==> config.mk <==
export PLATFORM = asap7
export DESIGN_NAME = align_pipe_flat
export DESIGN_NICKNAME = d
export VERILOG_FILES = /design/src/rtl/align_pkg.sv /design/src/rtl/align_pipe_if.sv /design/src/rtl/align_pipe_max_tree.sv /design/src/rtl/align_pipe.sv /design/src/flat_wrapper.sv
export SDC_FILE = /design/constraint.sdc
export NUM_CORES = 2
export LEC_CHECK = 0
export BUFFER_PORTS_ARGS = -buffer_cell BUFx4_ASAP7_75t_R
export CAP_MARGIN = 25
export CORE_UTILIZATION = 37
export CORNER = BC
export DETAILED_ROUTE_END_ITERATION = 12
export HOLD_SLACK_MARGIN = 8.0
export PLACE_DENSITY = 0.66
export SYNTH_ARGS = -nofsm -noshare
export SYNTH_HDL_FRONTEND = slang
export SYNTH_HIERARCHICAL = 1
export SYNTH_MINIMUM_KEEP_SIZE = 0
export SYNTH_SLANG_ARGS = --single-unit
==> constraint.sdc <==
# times in ps, capacitances in fF
create_clock -name clock -period 3460 [get_ports clock]
set_clock_uncertainty 15 [all_clocks]
set_input_delay 865 -clock clock [delete_from_list [all_inputs] [get_ports clock]]
set_output_delay 865 -clock clock [all_outputs]
set_load 1 [all_outputs]
==> src/rtl/align_pkg.sv <==
// align_pkg: shared constants and helpers for the block aligner pipeline
package align_pkg;
  localparam logic [31:0] EXP_SPECIAL = '1;
  function automatic int clog2(input int n);
    int r = 0;
    while ((1 << r) < n) r++;
    return r;
  endfunction
  function automatic int out_w(input int x_width, input int m_width, input int guard_width);
    return 2 + x_width + m_width + guard_width;
  endfunction
  function automatic int lane_lo(input int lane, input int width);
    return lane * width;
  endfunction
endpackage

==> src/rtl/align_pipe_if.sv <==
// align_pipe_if: upstream and downstream valid/ready beat bus of the aligner
interface align_pipe_if
  import align_pkg::*;
#(
  parameter int N = 16,
  parameter int E_WIDTH = 8,
  parameter int M_WIDTH = 23,
  parameter int GUARD_WIDTH = 3
);
  localparam int OUT_W = out_w(clog2(N), M_WIDTH, GUARD_WIDTH);
  logic in_valid;
  logic in_ready;
  logic [N-1:0] s_i;
  logic [E_WIDTH*N-1:0] e_i;
  logic [M_WIDTH*N-1:0] m_i;
  logic out_valid;
  logic out_ready;
  logic [E_WIDTH-1:0] e_o;
  logic [OUT_W*N-1:0] m_o;
  logic special_o;
  modport slave (
    input in_valid, s_i, e_i, m_i, out_ready,
    output in_ready, out_valid, e_o, m_o, special_o
  );
  modport master (
    output in_valid, s_i, e_i, m_i, out_ready,
    input in_ready, out_valid, e_o, m_o, special_o
  );
endinterface

==> src/rtl/align_pipe_max_tree.sv <==
// max_tree: combinational max over the enabled lanes of a packed exponent vector
module max_tree
  import align_pkg::*;
#(
  parameter int N = 16,
  parameter int E_WIDTH = 8
) (
  input  logic [E_WIDTH*N-1:0] e_i,
  input  logic [N-1:0]         en_i,
  output logic [E_WIDTH-1:0]   max_o
);
  always_comb begin
    max_o = '0;
    for (int i = 0; i < N; i++)
      max_o = (en_i[i] && e_i[lane_lo(i, E_WIDTH) +: E_WIDTH] > max_o) ? e_i[lane_lo(i, E_WIDTH) +: E_WIDTH] : max_o;
  end
endmodule

==> src/rtl/align_pipe.sv <==
// align_pipe: 3-stage back-pressurable block-exponent aligner
module align_pipe
  import align_pkg::*;
#(
  parameter int N = 16,
  parameter int E_WIDTH = 8,
  parameter int M_WIDTH = 23,
  parameter int GUARD_WIDTH = 3,
  parameter int X_WIDTH = clog2(N),
  parameter int OUT_W = out_w(X_WIDTH, M_WIDTH, GUARD_WIDTH)
) (
  input logic        clock,
  input logic        reset,
  align_pipe_if.slave bus
);
  localparam int MW = M_WIDTH + GUARD_WIDTH + 1;
  localparam logic [E_WIDTH-1:0] ESPEC = EXP_SPECIAL[E_WIDTH-1:0];
  logic rdy1, rdy2, rdy3;
  logic v1_q, v2_q, v3_q;
  logic [N-1:0] s1_q, s2_q, ok_d;
  logic [E_WIDTH*N-1:0] e1_q;
  logic [M_WIDTH*N-1:0] m1_q;
  logic [E_WIDTH-1:0] emax_d, emax1_q, emax2_q, e3_q;
  logic sp1_q, sp2_q, sp3_q;
  logic [MW*N-1:0] mag_d, mag2_q;
  logic [OUT_W*N-1:0] m3_d, m3_q;
  assign rdy3 = !v3_q || bus.out_ready;
  assign rdy2 = !v2_q || rdy3;
  assign rdy1 = !v1_q || rdy2;
  assign bus.in_ready = rdy1;
  assign bus.out_valid = v3_q;
  assign bus.e_o = e3_q;
  assign bus.m_o = m3_q;
  assign bus.special_o = sp3_q;
  max_tree #(.N(N), .E_WIDTH(E_WIDTH)) u_max (.e_i(bus.e_i), .en_i(ok_d), .max_o(emax_d));
  for (genvar g = 0; g < N; g++) begin : g_lane
    logic [E_WIDTH-1:0] e1, d;
    logic h, sat;
    logic [MW-1:0] mag;
    logic [2*MW-1:0] ext;
    assign ok_d[g] = bus.e_i[lane_lo(g, E_WIDTH) +: E_WIDTH] != ESPEC;
    assign e1 = e1_q[lane_lo(g, E_WIDTH) +: E_WIDTH];
    assign h = e1 != '0;
    assign d = emax1_q - e1;
    assign sat = 32'(d) >= MW;
    assign mag = h ? {1'b1, m1_q[lane_lo(g, M_WIDTH) +: M_WIDTH], GUARD_WIDTH'(0)} : '0;
    // low half of ext holds everything shifted out, folded into the sticky LSB
    assign ext = {mag, MW'(0)} >> d;
    assign mag_d[lane_lo(g, MW) +: MW] = (e1 == ESPEC) ? '0 : sat ? MW'(h) : ext[2*MW-1:MW] | MW'(|ext[MW-1:0]);
    assign m3_d[lane_lo(g, OUT_W) +: OUT_W] = s2_q[g] ? -OUT_W'(mag2_q[lane_lo(g, MW) +: MW]) : OUT_W'(mag2_q[lane_lo(g, MW) +: MW]);
  end
  always_ff @(posedge clock) begin
    if (reset) begin
      v1_q <= 1'b0;
      v2_q <= 1'b0;
      v3_q <= 1'b0;
      e3_q <= '0;
      m3_q <= '0;
      sp3_q <= 1'b0;
    end else begin
      if (rdy1) v1_q <= bus.in_valid;
      if (rdy2) v2_q <= v1_q;
      if (rdy3) v3_q <= v2_q;
      if (rdy1 && bus.in_valid) begin
        s1_q <= bus.s_i;
        e1_q <= bus.e_i;
        m1_q <= bus.m_i;
        emax1_q <= emax_d;
        sp1_q <= |(~ok_d);
      end
      if (rdy2 && v1_q) begin
        s2_q <= s1_q;
        mag2_q <= mag_d;
        emax2_q <= emax1_q;
        sp2_q <= sp1_q;
      end
      if (rdy3 && v2_q) begin
        e3_q <= emax2_q;
        m3_q <= m3_d;
        sp3_q <= sp2_q;
      end
    end
  end
endmodule

==> src/flat_wrapper.sv <==
// flat-port wrapper written by rule: the top's interface ports become plain ports
module align_pipe_flat import align_pkg::*;
#(
  parameter int N = 16,
  parameter int E_WIDTH = 8,
  parameter int M_WIDTH = 23,
  parameter int GUARD_WIDTH = 3,
  parameter int X_WIDTH = clog2(N),
  parameter int OUT_W = out_w(X_WIDTH, M_WIDTH, GUARD_WIDTH)
)
  (clock, reset, bus_in_valid, bus_s_i, bus_e_i, bus_m_i, bus_out_ready, bus_in_ready, bus_out_valid, bus_e_o, bus_m_o, bus_special_o);
  align_pipe_if #(.N(N), .E_WIDTH(E_WIDTH), .M_WIDTH(M_WIDTH), .GUARD_WIDTH(GUARD_WIDTH)) bus_i ();
  input logic clock;
  input logic reset;
  input wire logic [$bits(bus_i.in_valid)-1:0] bus_in_valid;
  input wire logic [$bits(bus_i.s_i)-1:0] bus_s_i;
  input wire logic [$bits(bus_i.e_i)-1:0] bus_e_i;
  input wire logic [$bits(bus_i.m_i)-1:0] bus_m_i;
  input wire logic [$bits(bus_i.out_ready)-1:0] bus_out_ready;
  output wire logic [$bits(bus_i.in_ready)-1:0] bus_in_ready;
  output wire logic [$bits(bus_i.out_valid)-1:0] bus_out_valid;
  output wire logic [$bits(bus_i.e_o)-1:0] bus_e_o;
  output wire logic [$bits(bus_i.m_o)-1:0] bus_m_o;
  output wire logic [$bits(bus_i.special_o)-1:0] bus_special_o;
  assign bus_i.in_valid = bus_in_valid;
  assign bus_i.s_i = bus_s_i;
  assign bus_i.e_i = bus_e_i;
  assign bus_i.m_i = bus_m_i;
  assign bus_i.out_ready = bus_out_ready;
  assign bus_in_ready = bus_i.in_ready;
  assign bus_out_valid = bus_i.out_valid;
  assign bus_e_o = bus_i.e_o;
  assign bus_m_o = bus_i.m_o;
  assign bus_special_o = bus_i.special_o;
  align_pipe #(.N(N), .E_WIDTH(E_WIDTH), .M_WIDTH(M_WIDTH), .GUARD_WIDTH(GUARD_WIDTH), .X_WIDTH(X_WIDTH), .OUT_W(OUT_W)) u_core (.clock(clock), .reset(reset), .bus(bus_i));
endmodule
==> asap7_excerpts/config.mk <==
# Excerpt of asap7/config.mk
# A value set with ?= is a default, which the design's own settings replace.
export DONT_USE_CELLS          = *x1p*_ASAP7* *xp*_ASAP7*
export DONT_USE_CELLS          += SDF* ICG*
export MIN_ROUTING_LAYER       ?= M2
export MIN_CLK_ROUTING_LAYER   ?= M4
export MAX_ROUTING_LAYER       ?= M7
==> asap7_excerpts/tech.lef <==
# Excerpt of asap7/lef/asap7_tech_1x_201209.lef
LAYER M1
  TYPE ROUTING ;
  DIRECTION VERTICAL ;
  PITCH 0.036 ;
  WIDTH 0.018 ;
END M1
LAYER M2
  TYPE ROUTING ;
  DIRECTION HORIZONTAL ;
  WIDTH 0.018 ;
  PITCH 0.045 0.036 ;
END M2
LAYER M3
  TYPE ROUTING ;
  DIRECTION VERTICAL ;
  PITCH 0.036 ;
  WIDTH 0.018 ;
END M3
LAYER M4
  TYPE ROUTING ;
  DIRECTION HORIZONTAL ;
  PITCH 0.048 ;
  WIDTH 0.024 ;
END M4
LAYER M5
  TYPE ROUTING ;
  DIRECTION VERTICAL ;
  PITCH 0.048 ;
  WIDTH 0.024 ;
END M5
LAYER M6
  TYPE ROUTING ;
  DIRECTION HORIZONTAL ;
  PITCH 0.064 ;
  WIDTH 0.032 ;
END M6
LAYER M7
  TYPE ROUTING ;
  DIRECTION VERTICAL ;
  PITCH 0.064 ;
  WIDTH 0.032 ;
  TYPE ROUTING ;
  DIRECTION VERTICAL ;
END M7
# Excerpt of asap7/lef/asap7sc7p5t_28_R_1x_220121a.lef
SITE asap7sc7p5t
  CLASS CORE ;
  SIZE 0.054 BY 0.270 ;
END asap7sc7p5t
==> asap7_excerpts/setRC.tcl <==
# Excerpt of asap7/setRC.tcl
# kohm/um and fF/um, for estimates until the routed wires are extracted.
set_layer_rc -layer M2 -resistance 4.62311E-02 -capacitance 1.84542E-01
set_layer_rc -layer M3 -resistance 3.63251E-02 -capacitance 1.53955E-01
set_layer_rc -layer M4 -resistance 2.03083E-02 -capacitance 1.89434E-01
set_layer_rc -layer M5 -resistance 1.93005E-02 -capacitance 1.71593E-01
set_layer_rc -layer M6 -resistance 1.18619E-02 -capacitance 1.76146E-01
set_layer_rc -layer M7 -resistance 1.25311E-02 -capacitance 1.47030E-01
set_wire_rc -signal -resistance 3.23151E-02 -capacitance 1.73323E-01
set_wire_rc -clock -resistance 5.13971E-02 -capacitance 1.44549E-01
==> asap7_excerpts/cells.lib <==
/* An excerpt, not the whole library; the values are those that the flow read. Cells: for some kinds
   of gate, the type with the most total area after synthesis. It also covers part of the worst
   setup path after layout. Some of that path's arcs have their delay table, in full. The other
   tables are samples, cut to their first index points. All files have the units and conditions of
   the first. Everything else is left out. */
/* asap7/lib/NLDM/asap7sc7p5t_AO_RVT_FF_nldm_211120.lib.gz */
library (asap7sc7p5t_AO_RVT_FF_nldm_211120) {
  delay_model : table_lookup;
  capacitive_load_unit (1,ff);
  leakage_power_unit : "1pW";
  time_unit : "1ps";
  voltage_unit : "1V";
  nom_temperature : 0;
  nom_voltage : 0.77;
  operating_conditions (PVT_0P77V_0C) {
    process : 1;
    temperature : 0;
    voltage : 0.77;
  }
  power_lut_template (power_template_7x7_x1) {
    variable_1 : input_transition_time;
    variable_2 : total_output_net_capacitance;
  }
  cell (AO21x1_ASAP7_75t_R) {
    area : 0.08748;
    leakage_power () {
      value : 82.0151;
    }
    pin (Y) {
      direction : output;
      function : "(A1 * A2) + (B)";
      internal_power () {
        related_pin : "B";
        when : "(!A1 * !A2)";
        rise_power (power_template_7x7_x1) {
          index_1 ("5, 10");
          index_2 ("0.72, 1.44");
          values ( \
            "0.124563, 0.130423", \
            "0.118582, 0.123404" \
          );
        }
      }
    }
    pin (A1) {
      direction : input;
      capacitance : 0.620008;
    }
    pin (A2) {
      direction : input;
      capacitance : 0.634173;
    }
    pin (B) {
      direction : input;
      capacitance : 0.634463;
    }
  }
}
/* asap7/lib/NLDM/asap7sc7p5t_OA_RVT_FF_nldm_211120.lib.gz */
library (asap7sc7p5t_OA_RVT_FF_nldm_211120) {
  cell (OA211x2_ASAP7_75t_R) {
    area : 0.11664;
    leakage_power () {
      value : 109.87;
    }
    pin (Y) {
      direction : output;
      function : "(A1 * B * C) + (A2 * B * C)";
    }
    pin (A1) {
      direction : input;
      capacitance : 0.541166;
    }
    pin (A2) {
      direction : input;
      capacitance : 0.570419;
    }
    pin (B) {
      direction : input;
      capacitance : 0.437017;
    }
    pin (C) {
      direction : input;
      capacitance : 0.447261;
    }
  }
}
/* asap7/lib/NLDM/asap7sc7p5t_SIMPLE_RVT_FF_nldm_211120.lib.gz */
library (asap7sc7p5t_SIMPLE_RVT_FF_nldm_250407) {
  lu_table_template (delay_template_7x7) {
    variable_1 : input_net_transition;
    variable_2 : total_output_net_capacitance;
  }
  cell (NAND2x1_ASAP7_75t_R) {
    area : 0.08748;
    cell_leakage_power : 73.0228;
    leakage_power () {
      value : 73.0228;
    }
    pin (Y) {
      direction : output;
      function : "(!A) + (!B)";
    }
    pin (A) {
      direction : input;
      capacitance : 1.07898;
    }
    pin (B) {
      direction : input;
      capacitance : 1.08055;
    }
  }
  cell (NOR3x1_ASAP7_75t_R) {
    area : 0.16038;
    pin (Y) {
      direction : output;
      function : "(!A * !B * !C)";
      timing () {
        related_pin : "C";
        timing_sense : negative_unate;
        timing_type : combinational;
        cell_rise (delay_template_7x7) {
          index_1 ("5, 10, 20, 40, 80, 160, 320");
          index_2 ("0.72, 1.44, 2.88, 5.76, 11.52, 23.04, 46.08");
          values ( \
            "8.70998, 10.6374, 14.4252, 21.9326, 36.8885, 66.7242, 126.379", \
            "9.84911, 11.7959, 15.6002, 23.1155, 38.0674, 67.9215, 127.594", \
            "11.361, 13.5106, 17.5203, 25.0658, 40.0496, 69.9097, 129.596", \
            "13.2772, 15.7221, 20.1755, 28.3482, 43.5199, 73.4265, 133.142", \
            "15.301, 18.3658, 23.6946, 32.9777, 49.6062, 80.0709, 139.835", \
            "16.6686, 20.8467, 27.8209, 39.2285, 58.4077, 91.7715, 152.996", \
            "16.542, 22.3689, 31.8469, 46.7789, 70.378, 109.522, 176.924" \
          );
        }
      }
    }
    pin (A) {
      direction : input;
      capacitance : 1.43523;
    }
    pin (B) {
      direction : input;
      capacitance : 1.39649;
    }
    pin (C) {
      direction : input;
      capacitance : 1.3572;
    }
  }
  cell (OR2x2_ASAP7_75t_R) {
    area : 0.08748;
    pin (Y) {
      direction : output;
      function : "(A) + (B)";
      timing () {
        related_pin : "B";
        timing_sense : positive_unate;
        timing_type : combinational;
        cell_rise (delay_template_7x7) {
          index_1 ("5, 10, 20, 40, 80, 160, 320");
          index_2 ("1.44, 2.88, 5.76, 11.52, 23.04, 46.08, 92.16");
          values ( \
            "13.5232, 15.8733, 20.0137, 27.7897, 43.0677, 73.4896, 134.273", \
            "15.043, 17.3886, 21.5341, 29.3215, 44.5975, 75.0388, 135.819", \
            "17.8193, 20.1622, 24.3099, 32.0981, 47.3896, 77.8063, 138.588", \
            "21.6832, 24.0893, 28.3038, 36.1642, 51.4196, 81.8846, 142.66", \
            "26.7702, 29.2902, 33.576, 41.4152, 56.7025, 87.1543, 147.935", \
            "33.2783, 36.071, 40.5396, 48.4281, 63.6392, 94.0728, 154.962", \
            "41.3801, 44.5787, 49.4787, 57.5926, 72.8219, 103.213, 164.019" \
          );
        }
      }
    }
    pin (A) {
      direction : input;
      capacitance : 0.574119;
    }
    pin (B) {
      direction : input;
      capacitance : 0.572042;
    }
  }
  cell (XNOR2x2_ASAP7_75t_R) {
    area : 0.16038;
    cell_leakage_power : 154.365;
    leakage_power () {
      value : 154.365;
    }
    pin (Y) {
      direction : output;
      function : "(A * B) + (!A * !B)";
    }
    pin (A) {
      direction : input;
      capacitance : 1.08224;
    }
    pin (B) {
      direction : input;
      capacitance : 1.01434;
    }
  }
}
/* asap7/lib/NLDM/asap7sc7p5t_SEQ_RVT_FF_nldm_220123.lib */
library (asap7sc7p5t_SEQ_RVT_FF_nldm_220123) {
  power_lut_template (passive_power_template_7x1) {
    variable_1 : input_transition_time;
  }
  cell (DFFHQNx1_ASAP7_75t_R) {
    area : 0.2916;
    leakage_power () {
      value : 150.698;
    }
    pin (QN) {
      direction : output;
      function : "IQN";
    }
    pin (CLK) {
      direction : input;
      capacitance : 0.52201;
      internal_power () {
        when : "(!D * !QN)";
        fall_power (passive_power_template_7x1) {
          index_1 ("5, 10, 20");
          values ( \
            "0.729938, 0.724046, 0.718802" \
          );
        }
      }
    }
    pin (D) {
      direction : input;
      capacitance : 0.62135;
    }
    ff (IQN,IQNN) {
      clocked_on : "CLK";
      next_state : "!D";
    }
  }
}
# Word level (Yosys, flattened, before mapping)
# Cells that the tools add are included.
# W data, S select, Z words.
op_classes:
  n_addsub: 32
  order_cmp: 32
  eq_ne: 32
  n_shift: 16
  muxes: 64
  n_bitwise: 18
  reduce_logical: 76
ops:
  columns: ["op", "n"]
  rows:
  - ["$shr A54 B8 Y54", 16]
  - ["$mux W32", 16]
  - ["$neg A27 Y32", 16]
  - ["$mux W27", 16]
  - ["$or A27 B1 Y27", 16]
  - ["$reduce_or A27 Y1", 16]
  - ["$eq A8 B8 Y1 const B", 16]
  - ["$ge A8 B5 Y1 const B", 16]
  - ["$mux W8", 16]
  - ["$ne A8 B8 Y1 const B", 16]
  - ["$reduce_bool A8 Y1", 16]
  - ["$sub A8 B8 Y8", 16]
  - ["$gt A8 B8 Y1", 15]
  - ["$reduce_or A2 Y1", 16]
  - ["$logic_and A1 B1 Y1", 19]
  - ["$mux W1", 16]
  - ["$not A16 Y16", 1]
  - ["$reduce_or A16 Y1", 1]
  - ["$gt A8 B1 Y1 const B", 1]
  - ["$reduce_and A2 Y1", 2]
  - ["$logic_not A1 Y1", 3]
  - ["$logic_or A1 B1 Y1", 3]
  - ["$not A1 Y1", 1]
totals:
  reg_bits: 1502
  inputBits: 516
  output_inout_bits: 523
  word_cells: 316

# Logic depth before layout (Yosys ltp)
logic_depth:
  word_depth: 48
  ltp_mapped: 99
  mapped_depth_nobuf: 74

# Hierarchy
# Netlist, hierarchy kept.
modules_own_cells:
  columns: ["module", "instances", "cells_per_inst", "area_each_um2", "seq_area_each_um2"]
  rows:
  - ["align_pipe", 1, 11630, 1398.222, 419.321]
  - ["max_tree", 1, 1332, 147.579, 0.000]

# Worst setup path before layout
# OpenSTA, ideal clock, no wires.
synth_path:
  path_kind: "input -> register"
  startpoint: "in bus_e_i[7]"
  endpoint: "reg u_core.emax1_q[6]"
  t_arrival_ps: 2940.2
  slack_ps: 497.0
  path_stages: 89
  n_path_buf: 15
  cell_sequence: "AND4x1 > AND5x1 > INVx1 > BUFx4f > NAND2x1 > OR2x2 > OA31x2 > AND4x2 > OR3x1 > BUFx6f > BUFx12f > AOI21x1 > OR4x1 > OR5x1 > AO211x2 > AO21x1 > BUFx4f > OR3x1 > [... 53 more ...] > AO221x1 > BUFx3 > AO21x1 > BUFx6f > AO221x1 > AOI22x1 > OA211x2 > AOI211x1 > BUFx6f > OA211x2 > OR4x1 > OR4x1 > OA21x2 > AO22x2 > BUFx6f > NAND2x1 > OAI21x1 > AO21x1"
synth_between:
  elab_chain_cells: 48
  elab_cells_between_ends: 49
  classes_between: "order compare (16); eq/ne (1); mux (16); reduce/logical (16)"
synth_rtl:
  columns: ["element", "line", "text"]
  rows:
  - ["start: declaration", "flat_wrapper.sv:17", "input wire logic [$bits(bus_i.e_i)-1:0] bus_e_i;"]
  - ["$ne A8 B8 Y1 (*)", "align_pipe.sv:41", "assign ok_d[g] = bus.e_i[lane_lo(g, E_WIDTH) +: E_WIDTH] != ESPEC;"]
  - ["named net u_core.ok_d[0]", "align_pipe.sv:20", "logic [N-1:0] s1_q, s2_q, ok_d;"]
  - ["$logic_and A1 B1 Y1 (*)", "align_pipe_max_tree.sv:15", "max_o = (en_i[i] && e_i[lane_lo(i, E_WIDTH) +: E_WIDTH] > max_o) ? e_i[lane_lo(i, E_WIDTH) +: E_WIDTH] : max_o ..."]
  - ["$mux W8 (*)", "align_pipe_max_tree.sv:15", null]
  - ["$gt A8 B8 Y1", "align_pipe_max_tree.sv:15", null]
  - ["$logic_and A1 B1 Y1", "align_pipe_max_tree.sv:15", null]
  - ["$mux W8 (*)", "align_pipe_max_tree.sv:15", null]
  - ["$gt A8 B8 Y1", "align_pipe_max_tree.sv:15", null]
  - ["[... 34 more ...]", null, null]
  - ["$mux W8 (*)", "align_pipe_max_tree.sv:15", null]
  - ["$gt A8 B8 Y1", "align_pipe_max_tree.sv:15", null]
  - ["$logic_and A1 B1 Y1", "align_pipe_max_tree.sv:15", null]
  - ["$mux W8 (*)", "align_pipe_max_tree.sv:15", null]
  - ["$gt A8 B8 Y1", "align_pipe_max_tree.sv:15", null]
  - ["$logic_and A1 B1 Y1", "align_pipe_max_tree.sv:15", null]
  - ["$mux W8 (*)", "align_pipe_max_tree.sv:15", null]
  - ["named net u_core.emax_d[6]", "align_pipe.sv:23", "logic [E_WIDTH-1:0] emax_d, emax1_q, emax2_q, e3_q;"]
  - ["end signal: assignment", "align_pipe.sv:68", "emax1_q <= emax_d;"]
  - ["end: declaration", "align_pipe.sv:23", null]
# Mark *: on every way through the listed nets, which the timed path passes. The rest lies on a longest branch.
# A chain may end at the register's enable or synchronous reset.

# Worst setup path in the final report
layout_path:
  startpoint: "in bus_e_i[6]"
  endpoint: "reg u_core.emax1_q[2]"
# Same word-level chain as after synthesis.

# Use of the excerpt's cells after synthesis
synth_cells_by_type:
  columns: ["cell_type", "n", "total_area_um2"]
  rows:
  - ["DFFHQNx1", 1438, 419.321]
  - ["AO21x1", 1591, 139.181]
  - ["OA211x2", 723, 84.331]
  - ["NAND2x1", 886, 77.507]
  - ["XNOR2x2", 459, 73.614]
  - ["OR2x2", 273, 23.882]
  - ["NOR3x1", 47, 7.538]
  - ["types not in the excerpt (59)", 7545, 720.427]
  - ["total", 12962, 1545.801]

# Slew, load and delay along the final worst setup path
# Extracted parasitics: loads include the wires, and delays are computed at the effective capacitance, not at the whole load.
layout_launch:
  path_kind: "input -> register"
  port_arrival_ps: 865.0
layout_path_arcs:
  columns: ["cell_type", "pins", "edge_in_out", "wire_delay_in_ps", "in_slew_ps", "fanout", "load_fF", "arc_delay_ps", "out_arrival_ps"]
  rows:
  - ["BUFx4", "A -> Y", "rise -> rise", 0.7, 2.2, 7, 9.25, 20.6, 886.3]
  - ["AND4x1", "C -> Y", "rise -> rise", 4.2, 24.7, 1, 0.63, 23.6, 914.1]
  - ["AND5x1", "E -> Y", "rise -> rise", 0.0, 9.8, 2, 2.09, 33.6, 947.8]
  - ["INVx1", "A -> Y", "rise -> fall", 0.4, 19.9, 17, 17.92, 47.7, 995.8]
  - ["NAND2x1", "B -> Y", "fall -> rise", 2.8, 96.9, 4, 3.40, 35.3, 1033.9]
  - ["OR2x2", "B -> Y", "rise -> rise", 0.1, 42.5, 1, 0.63, 20.6, 1054.7]
  - ["OA31x2", "B1 -> Y", "rise -> rise", 0.0, 6.6, 3, 3.32, 24.8, 1079.6]
  - ["AND4x2", "A -> Y", "rise -> rise", 0.4, 15.6, 2, 2.25, 28.3, 1108.2]
  - ["OR3x1", "A -> Y", "rise -> rise", 0.2, 14.7, 5, 4.79, 23.0, 1131.4]
  - ["BUFx3", "A -> Y", "rise -> rise", 0.4, 32.0, 23, 19.31, 33.7, 1165.4]
  - ["NAND2x1", "A -> Y", "rise -> fall", 1.7, 44.7, 14, 13.87, 39.3, 1206.5]
  - ["AO21x1", "A1 -> Y", "fall -> fall", 2.2, 79.5, 1, 0.65, 28.5, 1237.2]
  - ["[... 53 more ...]", null, null, null, null, null, null, null, null]
  - ["OR2x4", "A -> Y", "fall -> fall", 1.2, 58.1, 1, 0.56, 31.7, 3127.5]
  - ["AO32x1", "B1 -> Y", "fall -> fall", 0.0, 8.9, 2, 2.47, 26.7, 3154.3]
  - ["NOR3x1", "C -> Y", "fall -> rise", 0.3, 17.4, 4, 3.62, 18.9, 3173.4]
  - ["AOI221x1", "A1 -> Y", "rise -> fall", 0.2, 27.7, 18, 12.97, 68.2, 3241.8]
  - ["OR4x2", "C -> Y", "fall -> fall", 0.8, 131.0, 1, 0.53, 46.2, 3288.9]
  - ["OA211x2", "B -> Y", "fall -> fall", 0.0, 11.3, 1, 0.57, 25.8, 3314.7]
  - ["OR5x1", "B -> Y", "fall -> fall", 0.0, 9.0, 2, 1.48, 31.6, 3346.4]
  - ["OA21x2", "A2 -> Y", "fall -> fall", 0.1, 15.6, 2, 1.97, 20.8, 3367.3]
  - ["AO22x2", "A1 -> Y", "fall -> fall", 0.1, 9.6, 13, 13.66, 36.3, 3403.7]
  - ["NOR3x1", "C -> Y", "fall -> rise", 1.2, 40.2, 1, 0.84, 13.7, 3418.6]
  - ["AO21x2", "B -> Y", "rise -> rise", 0.1, 14.1, 1, 0.65, 13.2, 3431.9]
  - ["AO21x1", "A1 -> Y", "rise -> rise", 0.0, 7.2, 1, 0.68, 12.6, 3444.5]
layout_path_end:
  t_arrival_ps: 3444.5
  required_ps: 3533.4
  slack_ps: 88.9

==> results.md <==
* Die X at 66.6 µm
* Most frequent cells in the layout: AO21x1 (1591), DFFHQNx1 (1432), INVx1 (1093), BUFx4 (1038), NAND2x1 (886)
* Post-DP HPWL at 35600 µm
* Worst-Margin Slew at 339 ps
* # resized after CTS at 0
* Worst slew margin at -5.96%
* Layout cell share with drive strength beyond 1 at 35.6%
* Yosys warns at 34
* Clock Latency Late Sink at 103 ps
* CP Class: in -> reg
* Filler Cells Inserted at 20663
* DP Area at 0.00160 mm²
* WHS Path Cells at 1
* Async SR Flop Fraction at 0%
* DP Worst Slack at 30.8 ps
* Register area share after synthesis at 27.1%
* Most frequent cell on the critical path: OA21x2
* Vias in the first global route at 102540
* Tmin final at 3371 ps
* Synthesized area per cell at 0.119 µm²
* Synth unique cells at 66
* CTS tree: done
* Critical path fanouts, max at 23
* Final ANT Viol Nets at 0
* Critical Path RT at 3533 ps
* Antenna diodes at 0
* Failing checks: slew limit
* GRT Overall Usage at 11.7%
* First DRT Iteration DRCs at 3680
* FMAX at 0.297 GHz
* Tcrit/Tclk final at 97.4%
* I/O pin total at 1039
* Final Net Count at 13701
* CTS sink count at 1438
* Hold buffers post-CTS at 0
* Most common cell after layout, fill and taps aside: AO21x1
* RSZ-0062 raised after global routing: no
* Slowest stage delay, CP at 68 ps
* FF-to-FF setup slack at 2793 ps
* IO Port Bufs at 1038
* Root Driver: BUFx16f
* Clock-pin transition on the worst setup and hold timing paths at 14 ps
* Area grow syn2layout at 6.92%
* Crit path launch type: input pin
* CTS max path bufs at 4
* Slew Viols, Final at 37
* Final Hold Viols at 0
* Core area at 0.00417 mm²
* Area of the die at 0.00444 mm²
* Largest net degree at the start of global routing at 132
* Number of remaining DRC errors at 0
* First-pass GRT wire length at 64800 µm
* H-tree Lvls at 3
* CP arrival at 3445 ps
* # Post-CTS Setup Buffers at 0
* Synth Flop Type: DFFHQNx1
* Slowest stage cell, crit path: AOI221x1
* Max Cap Violations at 0
* Final setup fails at 0
* Count of state elements after synthesis at 1438
* Final WL at 45800 µm
* Area of the mapped netlist at 0.00155 mm²
* CP endpoint kind: register
* Placer congestion estimate at 0.602
* Initial Util at 37.1%
* Worst Reg2Reg Path Length in Cells at 13
* FP Rows at 239
* Worst setup margin at 88.9 ps
* Hold Path Class: reg -> reg
* TNS Setup at 0 ps
* Post-DR vias/cell at 8.54
* Cell count after synthesis at 12962
* CTS buffer count at 88
* Routed wire per std cell at 3.29 µm
* Post-Syn Nets at 13500
* Die height at 66.6 µm
* Via count at 118991
* Final Cell Area at 0.00165 mm²
* Status: complete, but fails checks
* DRT Pass-1 Iters at 6
* Grt total ovfl at 0
synthesized netlist by cell type, types with 19 or more instances:
cell type     n  area (µm²)
OR3x1       500        43.7
OR2x2       273        23.9
MAJx2        94        12.3
OA31x2       28        6.12
BUFx4f       24        2.80
NAND2x1     886        77.5
OA21x2      558        56.9
AO22x1      113        14.8
AOI221x1     23        4.69
AOI22x1      42        6.12
AO31x2       19        4.43
OAI21x1     274        32.0
OR4x1       150        15.3
NAND3x1      28        4.49
AO21x2       19        1.94
AO222x2      51        8.92
NOR2x1      780        68.2
AND3x1      413        36.1
AO221x1      94        13.7
BUFx3        37        3.24
BUFx2       919        67.0
AO32x1      234        27.3
AOI21x1     265        30.9
OA22x2       23        3.35
AND4x1      157        16.0
BUFx6f       36        5.25
FAx1         22        4.49
NOR3x1       47        7.54
OAI22x1     157        22.9
INVx1      1097        48.0
AND2x2      825        72.2
AOI211x1     77        13.5
AO21x1     1591         139
DFFHQNx1   1438         419
XOR2x2      168        26.9
OR5x1        55        6.42
AO211x2      40        9.33
XNOR2x2     459        73.6
AND4x2       26        3.03
OA211x2     723        84.3
AND5x1       71        8.28
state kept, by name (all words and copies together) (netlist names):
signal and flops:
u_core/bus.m_o 448, u_core/mag2_q 432, u_core/m1_q 368, u_core/e1_q 128, u_core/s1_q 16, u_core/s2_q 16, u_core/bus.e_o 8, u_core/emax1_q 8
u_core/emax2_q 8, u_core/bus.out_valid 1, u_core/bus.special_o 1, u_core/sp1_q 1, u_core/sp2_q 1, u_core/v1_q 1, u_core/v2_q 1
kinds of logic after synthesis:
| kind of cell | Yosys count | synth area share (%) |
|---|---|---|
| buffers and inverters | 2129 | 8.31 |
| adder cells (fa/ha/maj) | 116 | 1.09 |
| flip-flops | 1438 | 27.1 |
| AO/OA/AOI/OAI | 4359 | 31.4 |
| AND/OR/NAND/NOR | 4277 | 25.4 |
| XOR/XNOR | 643 | 6.69 |
layout make-up:
| type | count | area (µm²) | share of cell area, % |
|---|---|---|---|
| Clock inverter | 30 | 5.13 | 0.311 |
| Multi-Input combinational cell | 9395 | 998 | 60.4 |
| Sequential cell | 1438 | 419 | 25.4 |
| Tap cell | 719 | 21.0 | 1.27 |
| Clock buffer | 119 | 42.6 | 2.58 |
| Inverter | 1102 | 48.4 | 2.93 |
| Timing Repair Buffer | 1138 | 118 | 7.13 |
worst max-delay path: cells and delay by family:
family	cells	cell delay [ps]
xor+xnor	4	100
simple gates	28	878
compound gates	41	1407
buf+inv	4	132
metrics by stage:
| step | std cells | util [%] | hold slack (ps) |
|---|---|---|---|
| floorplan | 12962 | - | 19.4 |
| global placement | 13778 | 38.4 | 20.5 |
| detailed placement | 13786 | 38.5 | 20.8 |
| CTS | 13935 | 39.6 | 21.1 |
| global route | 13941 | 39.7 | 22.2 |
| finish | 13941 | 39.7 | 21.1 |
worst paths after layout:
kind | startpoint | to
setup / recovery | bus_e_i[6] | u_core/emax1_q[2]$_DFFE_PP_
setup reg to reg | u_core/emax1_q[1]$_DFFE_PP_ | u_core/mag2_q[119]$_SDFFCE_PP0P_
hold reg to reg | u_core/bus.m_o[345]$_SDFFE_PP0P_ | u_core/bus.m_o[345]$_SDFFE_PP0P_
hold / removal | u_core/bus.m_o[345]$_SDFFE_PP0P_ | u_core/bus.m_o[345]$_SDFFE_PP0P_
per-layer routing:
layer  GRT usage, %  routed length, µm  up-vias
M6           0.0967                 38        4
M3             22.8              21200     6436
M1                -                  -    45851
M2             27.7              18100    65689
M5             3.53               2280       26
M7                0                  1        -
M4             3.31               4220      985
Power is left out: the tool's default activity adds up to more than one toggle a clock period on the data nets, which glitch-free logic cannot reach.
